[src/rtl/rv32_wb_pkg.sv]
// rv32_wb_pkg: shared types and defaults for the RV32 to Wishbone bridge.
// Optional bus timeout is enabled by defining RV32_WB_TIMEOUT_EN.
package rv32_wb_pkg;

  typedef enum logic [1:0] {
    ST_IDLE,
    ST_BUS,
    ST_RESP
  } wb_state_e;

  localparam int          WB_N_SLAVES_DEF  = 4;
  localparam int          WB_ADR_W_DEF     = 16;
  localparam logic [31:0] WB_MMIO_BASE_DEF = 32'h4000_0000;
  localparam int          WB_TIMEOUT_DEF   = 255;
  localparam logic [31:0] WB_ERR_DATA      = 32'h0;

  function automatic int idx_w(input int n);
    return (n > 1) ? $clog2(n) : 1;
  endfunction

endpackage

[src/rtl/rv32_wb_addr_decoder.sv]
// rv32_wb_addr_decoder: maps a CPU byte address onto a slave window.
// Purely combinational; hit is low outside the MMIO region.
module rv32_wb_addr_decoder
  import rv32_wb_pkg::*;
#(
  parameter int          N_SLAVES  = WB_N_SLAVES_DEF,
  parameter int          ADR_W     = WB_ADR_W_DEF,
  parameter logic [31:0] MMIO_BASE = WB_MMIO_BASE_DEF,
  localparam int         IW        = idx_w(N_SLAVES)
) (
  input  logic [31:0]   addr,
  output logic          hit,
  output logic [IW-1:0] index
);

  // 33-bit bounds so a region ending at 4 GiB does not wrap
  localparam logic [32:0] BASE  = {1'b0, MMIO_BASE};
  localparam logic [32:0] LIMIT =
    BASE + (33'(N_SLAVES) << ADR_W);

  logic [32:0] addr_x;

  assign addr_x = {1'b0, addr};
  assign hit    = (addr_x >= BASE) &&
                  (addr_x < LIMIT);

  if (N_SLAVES > 1) begin : g_multi
    assign index = addr[ADR_W +: IW];
  end else begin : g_single
    assign index = '0;
  end

endmodule

[src/rtl/rv32_wb_bridge.sv]
// rv32_wb_bridge: single-outstanding CPU to N-slave Wishbone bridge.
// Define RV32_WB_TIMEOUT_EN to abort bus cycles after TIMEOUT_CYCLES.
module rv32_wb_bridge
  import rv32_wb_pkg::*;
#(
  parameter int          N_SLAVES       = WB_N_SLAVES_DEF,
  parameter int          ADR_W          = WB_ADR_W_DEF,
  parameter logic [31:0] MMIO_BASE      = WB_MMIO_BASE_DEF,
  parameter int          TIMEOUT_CYCLES = WB_TIMEOUT_DEF
) (
  input  logic                  clk_i,
  input  logic                  rst_i,
  input  logic                  mem_req_i,
  input  logic [3:0]            mem_we_i,
  input  logic [31:0]           mem_addr_i,
  input  logic [31:0]           mem_data_i,
  output logic [31:0]           mem_data_o,
  output logic                  mem_ready_o,
  output logic                  mem_err_o,
  output logic [N_SLAVES-1:0]   wb_cyc_o,
  output logic                  wb_stb_o,
  output logic                  wb_we_o,
  output logic [3:0]            wb_sel_o,
  output logic [ADR_W-1:0]      wb_adr_o,
  output logic [31:0]           wb_dat_o,
  input  logic [N_SLAVES-1:0]   wb_ack_i,
  input  logic [N_SLAVES*32-1:0] wb_dat_i
);

  localparam int IW = idx_w(N_SLAVES);

  if (N_SLAVES < 1 || N_SLAVES > 16 ||
      TIMEOUT_CYCLES < 1) begin : g_bad_cfg
    $error("rv32_wb_bridge: bad parameters");
  end

  wb_state_e     state_q;
  wb_state_e     state_d;
  logic          hit;
  logic [IW-1:0] idx;
  logic [IW-1:0] idx_q;
  logic          ack_sel;
  logic [31:0]   rdat_sel;
  logic          start;
  logic          done_ok;
  logic          done_err;
  logic          tmo;

  rv32_wb_addr_decoder #(
    .N_SLAVES  (N_SLAVES),
    .ADR_W     (ADR_W),
    .MMIO_BASE (MMIO_BASE)
  ) u_dec (
    .addr  (mem_addr_i),
    .hit   (hit),
    .index (idx)
  );

  assign ack_sel  = wb_ack_i[idx_q];
  assign rdat_sel = wb_dat_i[32*idx_q +: 32];

`ifdef RV32_WB_TIMEOUT_EN
  localparam int CW = $clog2(TIMEOUT_CYCLES + 1);

  logic [CW-1:0] cnt_q;

  assign tmo = (state_q == ST_BUS) &&
               (cnt_q == CW'(TIMEOUT_CYCLES - 1));

  always_ff @(posedge clk_i or posedge rst_i) begin
    if (rst_i) begin
      cnt_q <= '0;
    end else if (start) begin
      cnt_q <= '0;
    end else if (state_q == ST_BUS &&
                 !ack_sel && !tmo) begin
      cnt_q <= cnt_q + 1'b1;
    end
  end
`else
  assign tmo = 1'b0;
`endif

  always_ff @(posedge clk_i or posedge rst_i) begin
    if (rst_i) begin
      state_q <= ST_IDLE;
    end else begin
      state_q <= state_d;
    end
  end

  always_comb begin
    state_d  = state_q;
    start    = 1'b0;
    done_ok  = 1'b0;
    done_err = 1'b0;
    unique case (state_q)
      ST_IDLE: begin
        if (mem_req_i) begin
          if (hit) begin
            state_d = ST_BUS;
            start   = 1'b1;
          end else begin
            state_d  = ST_RESP;
            done_err = 1'b1;
          end
        end
      end
      ST_BUS: begin
        if (ack_sel) begin
          state_d = ST_RESP;
          done_ok = 1'b1;
        end else if (tmo) begin
          state_d  = ST_RESP;
          done_err = 1'b1;
        end
      end
      ST_RESP: state_d = ST_IDLE;
      default: state_d = ST_IDLE;
    endcase
  end

  // cyc/stb follow the state register so reset clears them at once
  always_comb begin
    wb_cyc_o = '0;
    if (state_q == ST_BUS) begin
      wb_cyc_o[idx_q] = 1'b1;
    end
  end

  assign wb_stb_o = (state_q == ST_BUS);

  always_ff @(posedge clk_i or posedge rst_i) begin
    if (rst_i) begin
      idx_q       <= '0;
      wb_we_o     <= 1'b0;
      wb_sel_o    <= 4'h0;
      wb_adr_o    <= '0;
      wb_dat_o    <= 32'h0;
      mem_data_o  <= 32'h0;
      mem_ready_o <= 1'b0;
      mem_err_o   <= 1'b0;
    end else begin
      mem_ready_o <= done_ok | done_err;
      mem_err_o   <= done_err;
      if (start) begin
        idx_q    <= idx;
        wb_adr_o <= mem_addr_i[ADR_W-1:0];
        wb_dat_o <= mem_data_i;
        wb_we_o  <= (mem_we_i != 4'h0);
        wb_sel_o <= (mem_we_i != 4'h0) ?
                    mem_we_i : 4'hF;
      end
      if (done_ok) begin
        mem_data_o <= wb_we_o ? 32'h0 : rdat_sel;
      end else if (done_err) begin
        mem_data_o <= WB_ERR_DATA;
      end
    end
  end

endmodule
[config.mk]
export PLATFORM = ihp-sg13g2
export DESIGN_NAME = rv32_wb_bridge
export DESIGN_NICKNAME = d
export VERILOG_FILES = /design/src/rtl/rv32_wb_pkg.sv /design/src/rtl/rv32_wb_addr_decoder.sv /design/src/rtl/rv32_wb_bridge.sv
export SDC_FILE = /design/constraint.sdc
export NUM_CORES = 1
export LEC_CHECK = 0
export ABC_AREA = 1
export BUFFER_PORTS_ARGS = -buffer_cell sg13g2_buf_2
export CORE_MARGIN = 30
export CORE_UTILIZATION = 30
export CTS_BUF_LIST = sg13g2_buf_4
export DETAILED_ROUTE_END_ITERATION = 12
export PLACE_DENSITY_LB_ADDON = 0.15
export SLEW_MARGIN = 5
export SYNTH_ARGS = -nofsm -noshare
export SYNTH_HDL_FRONTEND = slang
export SYNTH_SLANG_ARGS = --single-unit
[constraint.sdc]
create_clock -name clk_i -period 2.3 [get_ports clk_i]
set_input_delay 0.345 -clock clk_i [delete_from_list [all_inputs] [get_ports clk_i]]
set_output_delay 0.345 -clock clk_i [all_outputs]
set_load 0.01 [all_outputs]
After elaboration in Yosys (flattened, before gate mapping):

Cells that the tools add are included.
W data, S select, Z words.

* register bits: 91
* logic and storage cells: 45
* input port bits: 203
* output and inout bits: 92

* shift-type cells: 1
* order comparisons: 4
* muxes and demuxes: 21
* bitwise operators: 1
* reduce and logical (&&, ||, !) cells: 6
* equal/unequal tests: 3

Operator list (count)
* $shiftx A128 B8 Y32: 1
* $mux W32: 3
* $ge A32 B31 Y1 const B: 1
* $lt A32 B31 Y1 const B: 1
* $mux W1: 10
* $mux W4: 2
* $mux W2: 3
* $pmux W2 S2: 1
* $reduce_bool A4 Y1: 1
* $lt A2 B3 Y1 const B: 1
* $bmux W1 S2: 1
* $demux W1 S2: 1
* $eq A2 B1 Y1 const B: 1
* $ge A2 B1 Y1 const B: 1
* $logic_and A1 B1 Y1: 2
* $logic_not A2 Y1: 1
* $ne A2 B1 Y1 const B: 1
* $ne A2 B2 Y1 const B: 1
* $reduce_and A2 Y1: 1
* $reduce_bool A2 Y1: 1
* $or A1 B1 Y1: 1

Longest topological paths before layout:

Gate-level depths: netlist of the first run.

* depth in word-level cells: 7
* mapped depth: 11
* mapped depth without buffers: 8

Cells and area by module:

Synthesis of the first run repeated with hierarchy kept, for this count alone.

* cells, all modules: 506
* area, all modules: 8959.3 um^2

By module, submodules not included
* rv32_wb_bridge: sequential area each 4458.0 um^2, times used 1, cells each 485, area an instance 8767.0 um^2
* rv32_wb_addr_decoder: sequential area each 0.0 um^2, times used 1, cells each 21, area an instance 192.3 um^2

Worst setup path after synthesis of the first run:

Ideal clock, no wire load.

* path type: flip-flop to output port
* start: reg idx_q[0]
* end: out wb_cyc_o[0]
* setup slack: 1.230 ns
* required time: 1.955 ns
* stages on the path, launching flop included: 6
* path buffers: 3
* arrival: 0.725 ns
* cells stage by stage: dfrbpq_1 > buf_16 > nor2_2 > buf_8 > buf_1 > nor2b_1

* cells in the longest elaborated chain, start to end: 5
* elaborated cells on any way between the ends: 6
* those cells by class: order compare: 2; mux: 3; reduce/logical: 1

RTL lines
* start: declaration: line rv32_wb_bridge.sv:41 `logic [IW-1:0] idx_q;`
* start signal: assignment: line rv32_wb_bridge.sv:147 `idx_q <= idx;`
* $lt A2 B3 Y1 (implied by the code) or $ge A2 B1 Y1 (tied branches): line rv32_wb_bridge.sv:127 `wb_cyc_o[idx_q] = 1'b1;`
* $logic_and A1 B1 Y1 (implied by the code): line rv32_wb_bridge.sv:127
* $mux W1 (implied by the code): line rv32_wb_bridge.sv:127
* $demux W1 S2 *: line rv32_wb_bridge.sv:127
* $mux W4 *: line rv32_wb_bridge.sv:126 `if (state_q == ST_BUS) begin`
* end: declaration: line rv32_wb_bridge.sv:20 `output logic [N_SLAVES-1:0] wb_cyc_o,`

Mark *: on every way between the ends. The rest lies on a longest branch, timed or not.

Worst setup path after layout of the first run:

* start: reg idx_q[1]
* end: out wb_cyc_o[2]

The elaborated chain is that of the path after synthesis.

==> results of run 1 <==
## worst max-delay path, delay by kind of cell, from the launching register on
kind,cells,cell delay [ns]
flip-flops,1,0.27
AND/OR/NAND/NOR,2,0.41
buffers and inverters,2,0.30
## Yosys cell counts, drive strengths merged
master,n,share of area
a22oi,32,0.040
a21oi,38,0.040
nor4,1,0.0013
nand3,67,0.070
dfrbpq,91,0.51
a21o,1,0.0015
nor2,31,0.028
inv,63,0.041
nand2,130,0.11
nor2b,35,0.037
nor3,1,0.0010
buf,40,0.064
o21ai,50,0.052
## power by group through the flow
stage / sequential (uW) / combinational [uW] / clock, uW
after floorplan: 2170 / 65.9 / 0
after detailed placement: 2160 / 206 / 0
after global placement: 2160 / 208 / 0
after global routing: 2130 / 228 / 725
final: 2130 / 206 / 630
after CTS: 2130 / 208 / 661
## layout make-up
| class | count | area [um2] |
|---|---|---|
| flip-flops and latches | 91 | 4460 |
| multi-input cells | 386 | 3310 |
| clock buffers | 17 | 247 |
| repair buffers | 361 | 3160 |
| clock inverters | 5 | 27.2 |
| fillers | 1846 | 16600 |
| inverters | 63 | 359 |
## layer usage
layer   wire [um]  part of all wire  up-vias  track usage
Metal1          -                 -     2641            -
Metal2      16800              0.57     2187        0.194
Metal3      12200              0.41       70        0.109
Metal4        664             0.022        0            0
Metal5          0                 0        -            0
## logic make-up (layout without fill, tap and decap cells)
kind of cell | count (synthesis) | in the layout | share of synthesized area
AND/OR/NAND/NOR | 265 | 265 | 0.248
buffers and inverters | 103 | 446 | 0.106
flip-flops | 91 | 91 | 0.513
AO/OA/AOI/OAI | 121 | 121 | 0.133
## metrics by stage
step	power, uW	worst slack [ns]
after global routing	3080	0.542
after CTS	3000	0.639
after detailed placement	2370	0.595
after floorplan	2230	0.176
after global placement	2370	0.623
final	2970	0.692
## state kept, by name, summed over array words and instances, names as in the netlist
signal,cells
idx_q,2
mem_data_o,32
mem_err_o,1
mem_ready_o,1
state_q,2
wb_adr_o,16
wb_dat_o,32
wb_sel_o,4
wb_we_o,1
## final timing paths
path	slack, ns	startpoint	end
setup / recovery	0.69	idx_q[1]$_DFFE_PP0P_	wb_cyc_o[2]
hold / removal	0.22	mem_data_i[14]	wb_dat_o[14]$_DFFE_PP0P_
setup reg to reg	0.74	idx_q[0]$_DFFE_PP0P_	mem_data_o[3]$_DFFE_PP0P_
hold reg to reg	0.29	wb_adr_o[0]$_DFFE_PP0P_	wb_adr_o[0]$_DFFE_PP0P_
max in group asynchronous	1.35	rst_i	mem_data_o[16]$_DFFE_PP0P_
min in group asynchronous	0.39	rst_i	wb_dat_o[27]$_DFFE_PP0P_
==> reports/metrics.yaml, run 1 <==
worst_setup_path:
  timing.critical_path.cells: "nand2_1, buf_1, nor2_1, buf_2"
  worst_ep_arrival_time_ns: 1.26
  cpMaxStageDelayCell: "nand2_1"
  worst_ep_required_time_ns: 1.96
  timing.critical_path.slowest_cell_delay_ns: 0.33
  cp-end-kind: "primary output"
  critPathKind: "reg -> out"
  timing.critical_path.fanout_max: 8
  worstRegToRegCells: 9
  critical_path.startpoint_type: "flip-flop"
clocking:
  post_cts_hold_buffer_count: 0
  buffer_depth_of_the_longest_clock_path: 2
  worstSkewPairLatency_ns: 0.29
  cts.root.buffer_cell: "buf_4"
  cts_setup_buffers: 0
  clock_tree_from_tritoncts: "done"
  clock_sink_count: 91
  path_clk_slew_ns: 0.05
  tritoncts.num_buffers: 17
  htree_levels: 4
  postCtsResizedCells: 0
floorplanning:
  row_count: 44
  die_height_um: 230
  fp.dieArea_mm2: 0.0530
  design.portCount: 295
  start_util: 0.308
  core_area_mm2: 0.0282
  die_width_um: 230
  tapCellCount: 0
yosys:
  syn-instance-count: 580
  synthesis.yosys.warnings: 1
  postSynthRegisterBits: 91
  syn_area_per_cell_um2: 15.0
  synth_nets: 783
  seq_area_frac_synth: 0.513
  post_synth_instance_area_mm2: 0.00868
  ys_types: 21
global_route:
  globalRouteOverflowTotal: 0
  grt_usage: 0.0733
  grt_pass1_vias: 5240
  first_pass_grt_wire_length_um: 41100
  antenna_found_initial: 0
  pin_count_of_the_biggest_net_entering_global_routing: 17
place:
  place_area_mm2: 0.0113
  gpl.final_weighted_congestion: 0.595
  place_inst: 901
  place_hpwl_um: 25900
  buffer_ports.inserted: 294
timing:
  grt_setup_unrepaired: "no"
  maxSlewHeadroom: 0.869
  layout_worst_path_cycle_share: 0.699
  worst_clock_skew_ns: 0.00447
  report.final.hold_viol_count: 0
  setup-violations-final: 0
  final_max_slew_viol_count: 0
  fin_hold_ws_ns: 0.216
  fmax_mhz: 622
  final.min_clock_period_ns: 1.61
  max_slew.worst_pin.slew_ns: 0.328
  fanout_violations: 1
  finalSetupTns_ns: 0
route:
  post_drt_via_cell_ratio: 5.31
  antenna_violating_nets_post_route: 0
  detail_route.drc_violations: 0
  drt_pass1_iterations: 4
  drt_wl_total_um: 29700
  wl_per_cell_um: 32.2
  violation_count_after_the_first_detailed_route_iteration: 242
  vias: 4898
pwr:
  switching_share: 0.148
  cellInternalPower_uw: 2530
  comb_power_share: 0.070
  net-switching-power_uw: 440
  power_density_mw_per_mm2: 257
  power.share.sequential: 0.718
  clkPwrFrac: 0.212
  power_leakage_uw: 1.09
  max-vdd-ir-drop_mv: 2.73
min_path:
  min-delay-path-class: "in -> reg"
  hold-path-cell-count: 3
outcome:
  run_status: "finished, violations left"
  violations_in_the_final_reports: "fanout limit"
finish:
  layout_commonest_cell: "buf_2"
  finalNonFillerCells: 923
  final_net_count: 1123
  insertedDiodeCount: 0
  final_core_density: 0.410
  final_cell_mix: "297 x buf_2, 126 x nand2_1, 91 x dfrbpq_1"
  drive_gt1_frac: 0.354
  finalInstanceArea_mm2: 0.0116
  area.growth.synth_to_final_pct: 33.1
job:
  maxCapViolations: 0
Power figures use the tool's default switching activity.
==> run 2, diff against run 1 <==
clock period = 1.4 ns   (was 2.3 ns; I/O delays follow)
==> run 2 against run 1 <==
  * The flow still finishes with violations (fanout limit)
  * Sequential share of layout area decreased by 0.98 points
  * Worst setup slack worse by 0.58 ns
  * Final area is 2.6% higher
  * Final cell count up 2.2%
  * Utilization grew 1.1 points
==> reports/metrics.yaml, run 2 (synthesis results as in run 1) <==
clocking:
  path_clk_slew_ns: 0.05  # about the same
  tritoncts.num_buffers: 17  # unchanged
  buffer_depth_of_the_longest_clock_path: 2  # unchanged
  worstSkewPairLatency_ns: 0.30  # about the same
  cts.root.buffer_cell: "buf_4"
  clock_tree_from_tritoncts: "done"
  htree_levels: 4  # unchanged
  clock_sink_count: 91  # unchanged
floorplanning:
  fp.dieArea_mm2: 0.0530  # unchanged
  die_width_um: 230  # unchanged
  design.portCount: 295  # unchanged
  core_area_mm2: 0.0282  # unchanged
  start_util: 0.308  # unchanged
  tapCellCount: 0  # unchanged
  row_count: 44  # unchanged
  die_height_um: 230  # unchanged
timing:
  report.final.hold_viol_count: 0  # unchanged
  final_max_slew_viol_count: 0  # unchanged
  layout_worst_path_cycle_share: 0.918
  maxSlewHeadroom: 0.906  # +0.0373
  final.min_clock_period_ns: 1.29
  max_slew.worst_pin.slew_ns: 0.235  # -0.0934 ns
  fmax_mhz: 778
  setup-violations-final: 0  # unchanged
  worst_clock_skew_ns: 0.00987  # +0.00541 ns
  grt_setup_unrepaired: "no"
  fanout_violations: 1  # unchanged
  finalSetupTns_ns: 0  # unchanged
finish:
  num-fill-cells: 1847  # +0.054%
  area.growth.synth_to_final_pct: 36.6
  finalInstanceArea_mm2: 0.0119  # +2.6%
  largest_registers: "mem_data_o (32), wb_dat_o (32), wb_adr_o (16)"
  insertedDiodeCount: 0  # unchanged
  drive_gt1_frac: 0.371  # +0.0169
  final_cell_mix: "305 x buf_2, 124 x nand2_1, 90 x dfrbpq_1"
  finalNonFillerCells: 943  # +2.2%
  layout_commonest_cell: "buf_2"
  final_net_count: 1143  # +1.8%
route:
  vias: 4946  # +0.98%
  antenna_violating_nets_post_route: 0  # unchanged
  drt_wl_total_um: 30100  # +1.1%
  post_drt_via_cell_ratio: 5.24  # -1.2%
  detail_route.drc_violations: 0  # unchanged
  violation_count_after_the_first_detailed_route_iteration: 249  # +2.9%
  wl_per_cell_um: 31.9  # -1.0%
  drt_pass1_iterations: 4  # unchanged
place:
  place_inst: 920  # +2.1%
  gpl.final_weighted_congestion: 0.598  # +0.61%
  place_area_mm2: 0.0116  # +2.5%
  buffer_ports.inserted: 294  # unchanged
  place_hpwl_um: 26100  # +0.81%
worst_setup_path:
  worst_ep_required_time_ns: 1.19  # -0.77 ns
  worstRegToRegCells: 9  # unchanged
  worst_ep_arrival_time_ns: 1.08  # -0.18 ns
  critical_path.startpoint_type: "flip-flop"
  critPathKind: "reg -> out"
  worst-r2r-setup-slack_ns: 0.16  # -0.58 ns
  worst_r2r_startpoint: "idx_q[1]$_DFFE_PP0P_"
  worstSetupStartpoint: "idx_q[1]$_DFFE_PP0P_"
  critical_path.reg2reg.endpoint: "mem_data_o[4]$_DFFE_PP0P_"
  cp-end-kind: "primary output"
  timing.critical_path.fanout_max: 8  # unchanged
min_path:
  min-delay-start: "mem_addr_i[0]"
  min_to: "wb_adr_o[0]$_DFFE_PP0P_"
  min-delay-path-class: "in -> reg"
  hold-path-cell-count: 3  # unchanged
pwr:
  max-vdd-ir-drop_mv: 4.58  # +68%
  power_leakage_uw: 1.07  # -1.7%
  total_power_uw: 4880  # +65%
  power_density_mw_per_mm2: 411  # +60%
global_route:
  grt_usage: 0.0729  # -0.000370
  globalRouteOverflowTotal: 0  # unchanged
  pin_count_of_the_biggest_net_entering_global_routing: 17  # unchanged
  antenna_found_initial: 0  # unchanged
  first_pass_grt_wire_length_um: 40700  # -1.0%
  grt_pass1_vias: 5198  # -0.80%
outcome:
  run_status: "finished, violations left"
  violations_in_the_final_reports: "fanout limit"
job:
  maxCapViolations: 0  # unchanged
## run 2: cell types whose count changed in the layout (fill, tap and decap cells not counted)
cell,before,now
buf_1,64,65
dfrbpq_2,0,1
dfrbpq_1,91,90
inv_1,65,64
inv_2,2,3
buf_2,297,305
buf_4,17,22
buf_8,0,6
nand2_1,126,124
nand2_2,4,6
## run 2: power by group
part           switching [uW]  internal [uW]
clock network             578            454
registers                1.76           3500
logic                     147            202
total                     727           4150
## run 2: critical path: stages (launching register included)
cell and delay [ns]:
dfrbpq_1 0.28, nand2_2 0.17, buf_2 0.16, nor2_1 0.08
buf_2 0.10
## run 2: through the flow
step,hold WS (ns),util,worst slack [ns]
floorplan,0.292,-,0.188
global placement,0.278,0.410,0.184
detailed placement,0.280,0.411,0.113
CTS,0.0608,0.420,0.00279
global route,0.0433,0.421,0.0260
finish,0.0814,0.421,0.115
## run 2: what timing repair did
action / CTS / global route
gates resized for setup: 1 / 3
endpoints found under the setup margin: 1 / 5
endpoints found under the hold margin: 0 / 0
pin swaps: 0 / 1
hold buffers: 0 / 0
setup buffers: 0 / 1
## run 2: worst max path at each step
| stage | depth (start not counted) | to |
|---|---|---|
| after floorplan | 1 | idx_q[0]$_DFFE_PP0P_ |
| after global placement | 8 | mem_data_o[0]$_DFFE_PP0P_ |
| after detailed placement | 9 | mem_data_o[6]$_DFFE_PP0P_ |
| after CTS | 3 | wb_cyc_o[1] |
| after global routing | 9 | mem_data_o[4]$_DFFE_PP0P_ |
| final | 4 | wb_cyc_o[3] |
## run 2: final cells by class
class	count	area, um2	area share
clock buffer	17	247	0.0208
clock inverter	5	27.2	0.00229
sequential	91	4460	0.376
timing repair buffer	381	3450	0.291
inverter	63	361	0.0304
multi-input combinational	386	3320	0.280
## run 2: layer usage
layer,routed length [um],share of wire,track usage
Metal2,16700,0.56,0.184
Metal4,451,0.015,0
Metal5,5,0.00017,0
Metal3,12900,0.43,0.115
==> run 3, diff against run 2 <==
SETUP_SLACK_MARGIN = 0.15   (was not set)
SLEW_MARGIN = not set   (was 5)
==> run 3 against run 2 <==
  * The flow still finishes with violations (fanout limit)
  * Critical path depth grew 1
  * Total power increased by 0.10%
  * Hold slack worse by 0.0013 ns
  * Die area is the same
  * Worst setup slack improved by 0.079 ns
  * Non-clock buffer count grew 8
  * Flip-flop and latch count unchanged
  * Critical path type unchanged
==> reports/metrics.yaml, run 3 (synthesis results as in run 1) <==
outcome:
  run_status: "finished, violations left"
  violations_in_the_final_reports: "fanout limit"
finish:
  num-fill-cells: 1832  # -0.81%
  final_net_count: 1151  # +0.70%
  finalNonFillerCells: 951  # +0.85%
  largest_registers: "mem_data_o (32), wb_dat_o (32), wb_adr_o (16)"
  insertedDiodeCount: 0  # unchanged
  drive_gt1_frac: 0.379  # +0.00739
  layout_commonest_cell: "buf_2"
  final_cell_mix: "312 x buf_2, 124 x nand2_1, 89 x dfrbpq_1"
  area.growth.synth_to_final_pct: 38.0
global_route:
  pin_count_of_the_biggest_net_entering_global_routing: 17  # unchanged
  grt_pass1_vias: 5235  # +0.71%
  first_pass_grt_wire_length_um: 41000  # +0.58%
  grt_usage: 0.0733  # +0.000425
  antenna_found_initial: 0  # unchanged
  globalRouteOverflowTotal: 0  # unchanged
clocking:
  clock_tree_from_tritoncts: "done"
  cts.root.buffer_cell: "buf_4"
  path_clk_slew_ns: 0.06  # about the same
  clock_sink_count: 91  # unchanged
  tritoncts.num_buffers: 17  # unchanged
  buffer_depth_of_the_longest_clock_path: 2  # unchanged
  htree_levels: 4  # unchanged
  worstSkewPairLatency_ns: 0.30  # about the same
timing:
  final.min_clock_period_ns: 1.21  # -0.0791 ns
  setup-violations-final: 0  # unchanged
  fmax_mhz: 829  # +6.6%
  grt_setup_unrepaired: "yes"
  worst_clock_skew_ns: 0.0105  # +0.000600 ns
  fanout_violations: 1  # unchanged
  final_max_slew_viol_count: 0  # unchanged
  max_slew.worst_pin.slew_ns: 0.233  # -0.00122 ns
  finalSetupTns_ns: 0  # unchanged
  layout_worst_path_cycle_share: 0.861  # -0.0565
  maxSlewHeadroom: 0.907  # about the same
  report.final.hold_viol_count: 0  # unchanged
worst_setup_path:
  cp_top_family: "buffers and inverters"
  critical_path.n_buffers_inverters: 3  # +1
  critical_path.startpoint_type: "flip-flop"
  worst_ep_arrival_time_ns: 1.00  # -0.08 ns
  critPathKind: "reg -> out"
  timing.critical_path.fanout_max: 8  # unchanged
  worst_ep_required_time_ns: 1.19  # about the same
  cp-end-kind: "primary output"
  timing.critical_path.slowest_cell_delay_ns: 0.23  # -0.05 ns
  cpMaxStageDelayCell: "dfrbpq_2"
  timing.critical_path.cells: "nor2_2, buf_8, buf_16, nor2b_1, buf_2"
pwr:
  power_density_mw_per_mm2: 408  # -0.88%
  total_power_uw: 4890  # +0.10%
  power_leakage_uw: 1.07  # -0.26%
  max-vdd-ir-drop_mv: 4.58  # about the same
place:
  gpl.final_weighted_congestion: 0.598  # unchanged
  buffer_ports.inserted: 294  # unchanged
  place_inst: 920  # unchanged
  place_hpwl_um: 26100  # unchanged
floorplanning:
  row_count: 44  # unchanged
  tapCellCount: 0  # unchanged
  fp.dieArea_mm2: 0.0530  # unchanged
  design.portCount: 295  # unchanged
  start_util: 0.308  # unchanged
  die_width_um: 230  # unchanged
  core_area_mm2: 0.0282  # unchanged
  die_height_um: 230  # unchanged
route:
  violation_count_after_the_first_detailed_route_iteration: 260  # +4.4%
  vias: 4999  # +1.1%
  drt_wl_total_um: 30300  # +0.73%
  post_drt_via_cell_ratio: 5.26  # +0.22%
  detail_route.drc_violations: 0  # unchanged
  drt_pass1_iterations: 4  # unchanged
  wl_per_cell_um: 31.9  # -0.11%
  antenna_violating_nets_post_route: 0  # unchanged
min_path:
  min-delay-path-class: "in -> reg"
job:
  maxCapViolations: 0  # unchanged
run 3: changes by cell type in the layout (fill, tap and decap cells not counted):
cell	delta
buf_2	+7
buf_1	-1
buf_16	+1
buf_4	+1
dfrbpq_1	-1
dfrbpq_2	+1
run 3: repair_timing:
action                                  in CTS  in global routing
hold buffers                                 0                  0
setup buffers                                6                  3
pin swaps                                    2                  1
endpoints found under the setup margin      11                 18
gates resized for setup                      6                 11
run 3: tightest hold or removal path, cell delays in order:
cell	delay (ns)
buf_2	0.06
inv_1	0.03
o21ai_1	0.05
run 3: per-stage QoR:
stage | instance area, um2 | hold slack (ns) | util | setup slack [ns]
3_5_place_dp | 11600 | 0.280 | 0.411 | 0.113
4_1_cts | 11900 | 0.0608 | 0.423 | 0.165
3_3_place_gp | 11600 | 0.278 | 0.410 | 0.184
5_1_grt | 12000 | 0.0433 | 0.425 | 0.123
2_1_floorplan | 8690 | 0.292 | - | 0.188
6_report | 12000 | 0.0801 | 0.425 | 0.194
run 3: final cells by class:
type / count / area, um2 / area share
sequential: 91 / 4460 / 0.372
inverter: 63 / 361 / 0.0301
timing repair buffer: 389 / 3570 / 0.298
multi-input combinational: 386 / 3320 / 0.277
clock inverter: 5 / 27.2 / 0.00227
clock buffer: 17 / 247 / 0.0206
run 3: where the power goes:
part	total, uW	switching [uW]	internal [uW]
Combinational	349	147	202
Clock	1040	582	454
Sequential	3500	1.74	3500
Total	4890	731	4150
run 3: worst paths after layout:
check | start | endpoint | slack (ns) | cells after the start
worst max register to register | idx_q[0]$_DFFE_PP0P_ | mem_data_o[30]$_DFFE_PP0P_ | 0.25 | 10
worst max-delay path | idx_q[1]$_DFFE_PP0P_ | wb_cyc_o[0] | 0.19 | 5
max in group asynchronous | rst_i | mem_data_o[24]$_DFFE_PP0P_ | 0.76 | 4
min in group asynchronous | rst_i | wb_dat_o[0]$_DFFE_PP0P_ | 0.19 | 2
worst min-delay path | mem_addr_i[0] | wb_adr_o[0]$_DFFE_PP0P_ | 0.08 | 3
worst min register to register | wb_dat_o[30]$_DFFE_PP0P_ | wb_dat_o[30]$_DFFE_PP0P_ | 0.29 | 2
run 3: metal layers:
metal   track usage  wire [um]  up-vias
Metal1            -          -     2704
Metal2        0.186      16900     2239
Metal3        0.115      13000       56
Metal4            0        407        0
Metal5            0          0        -
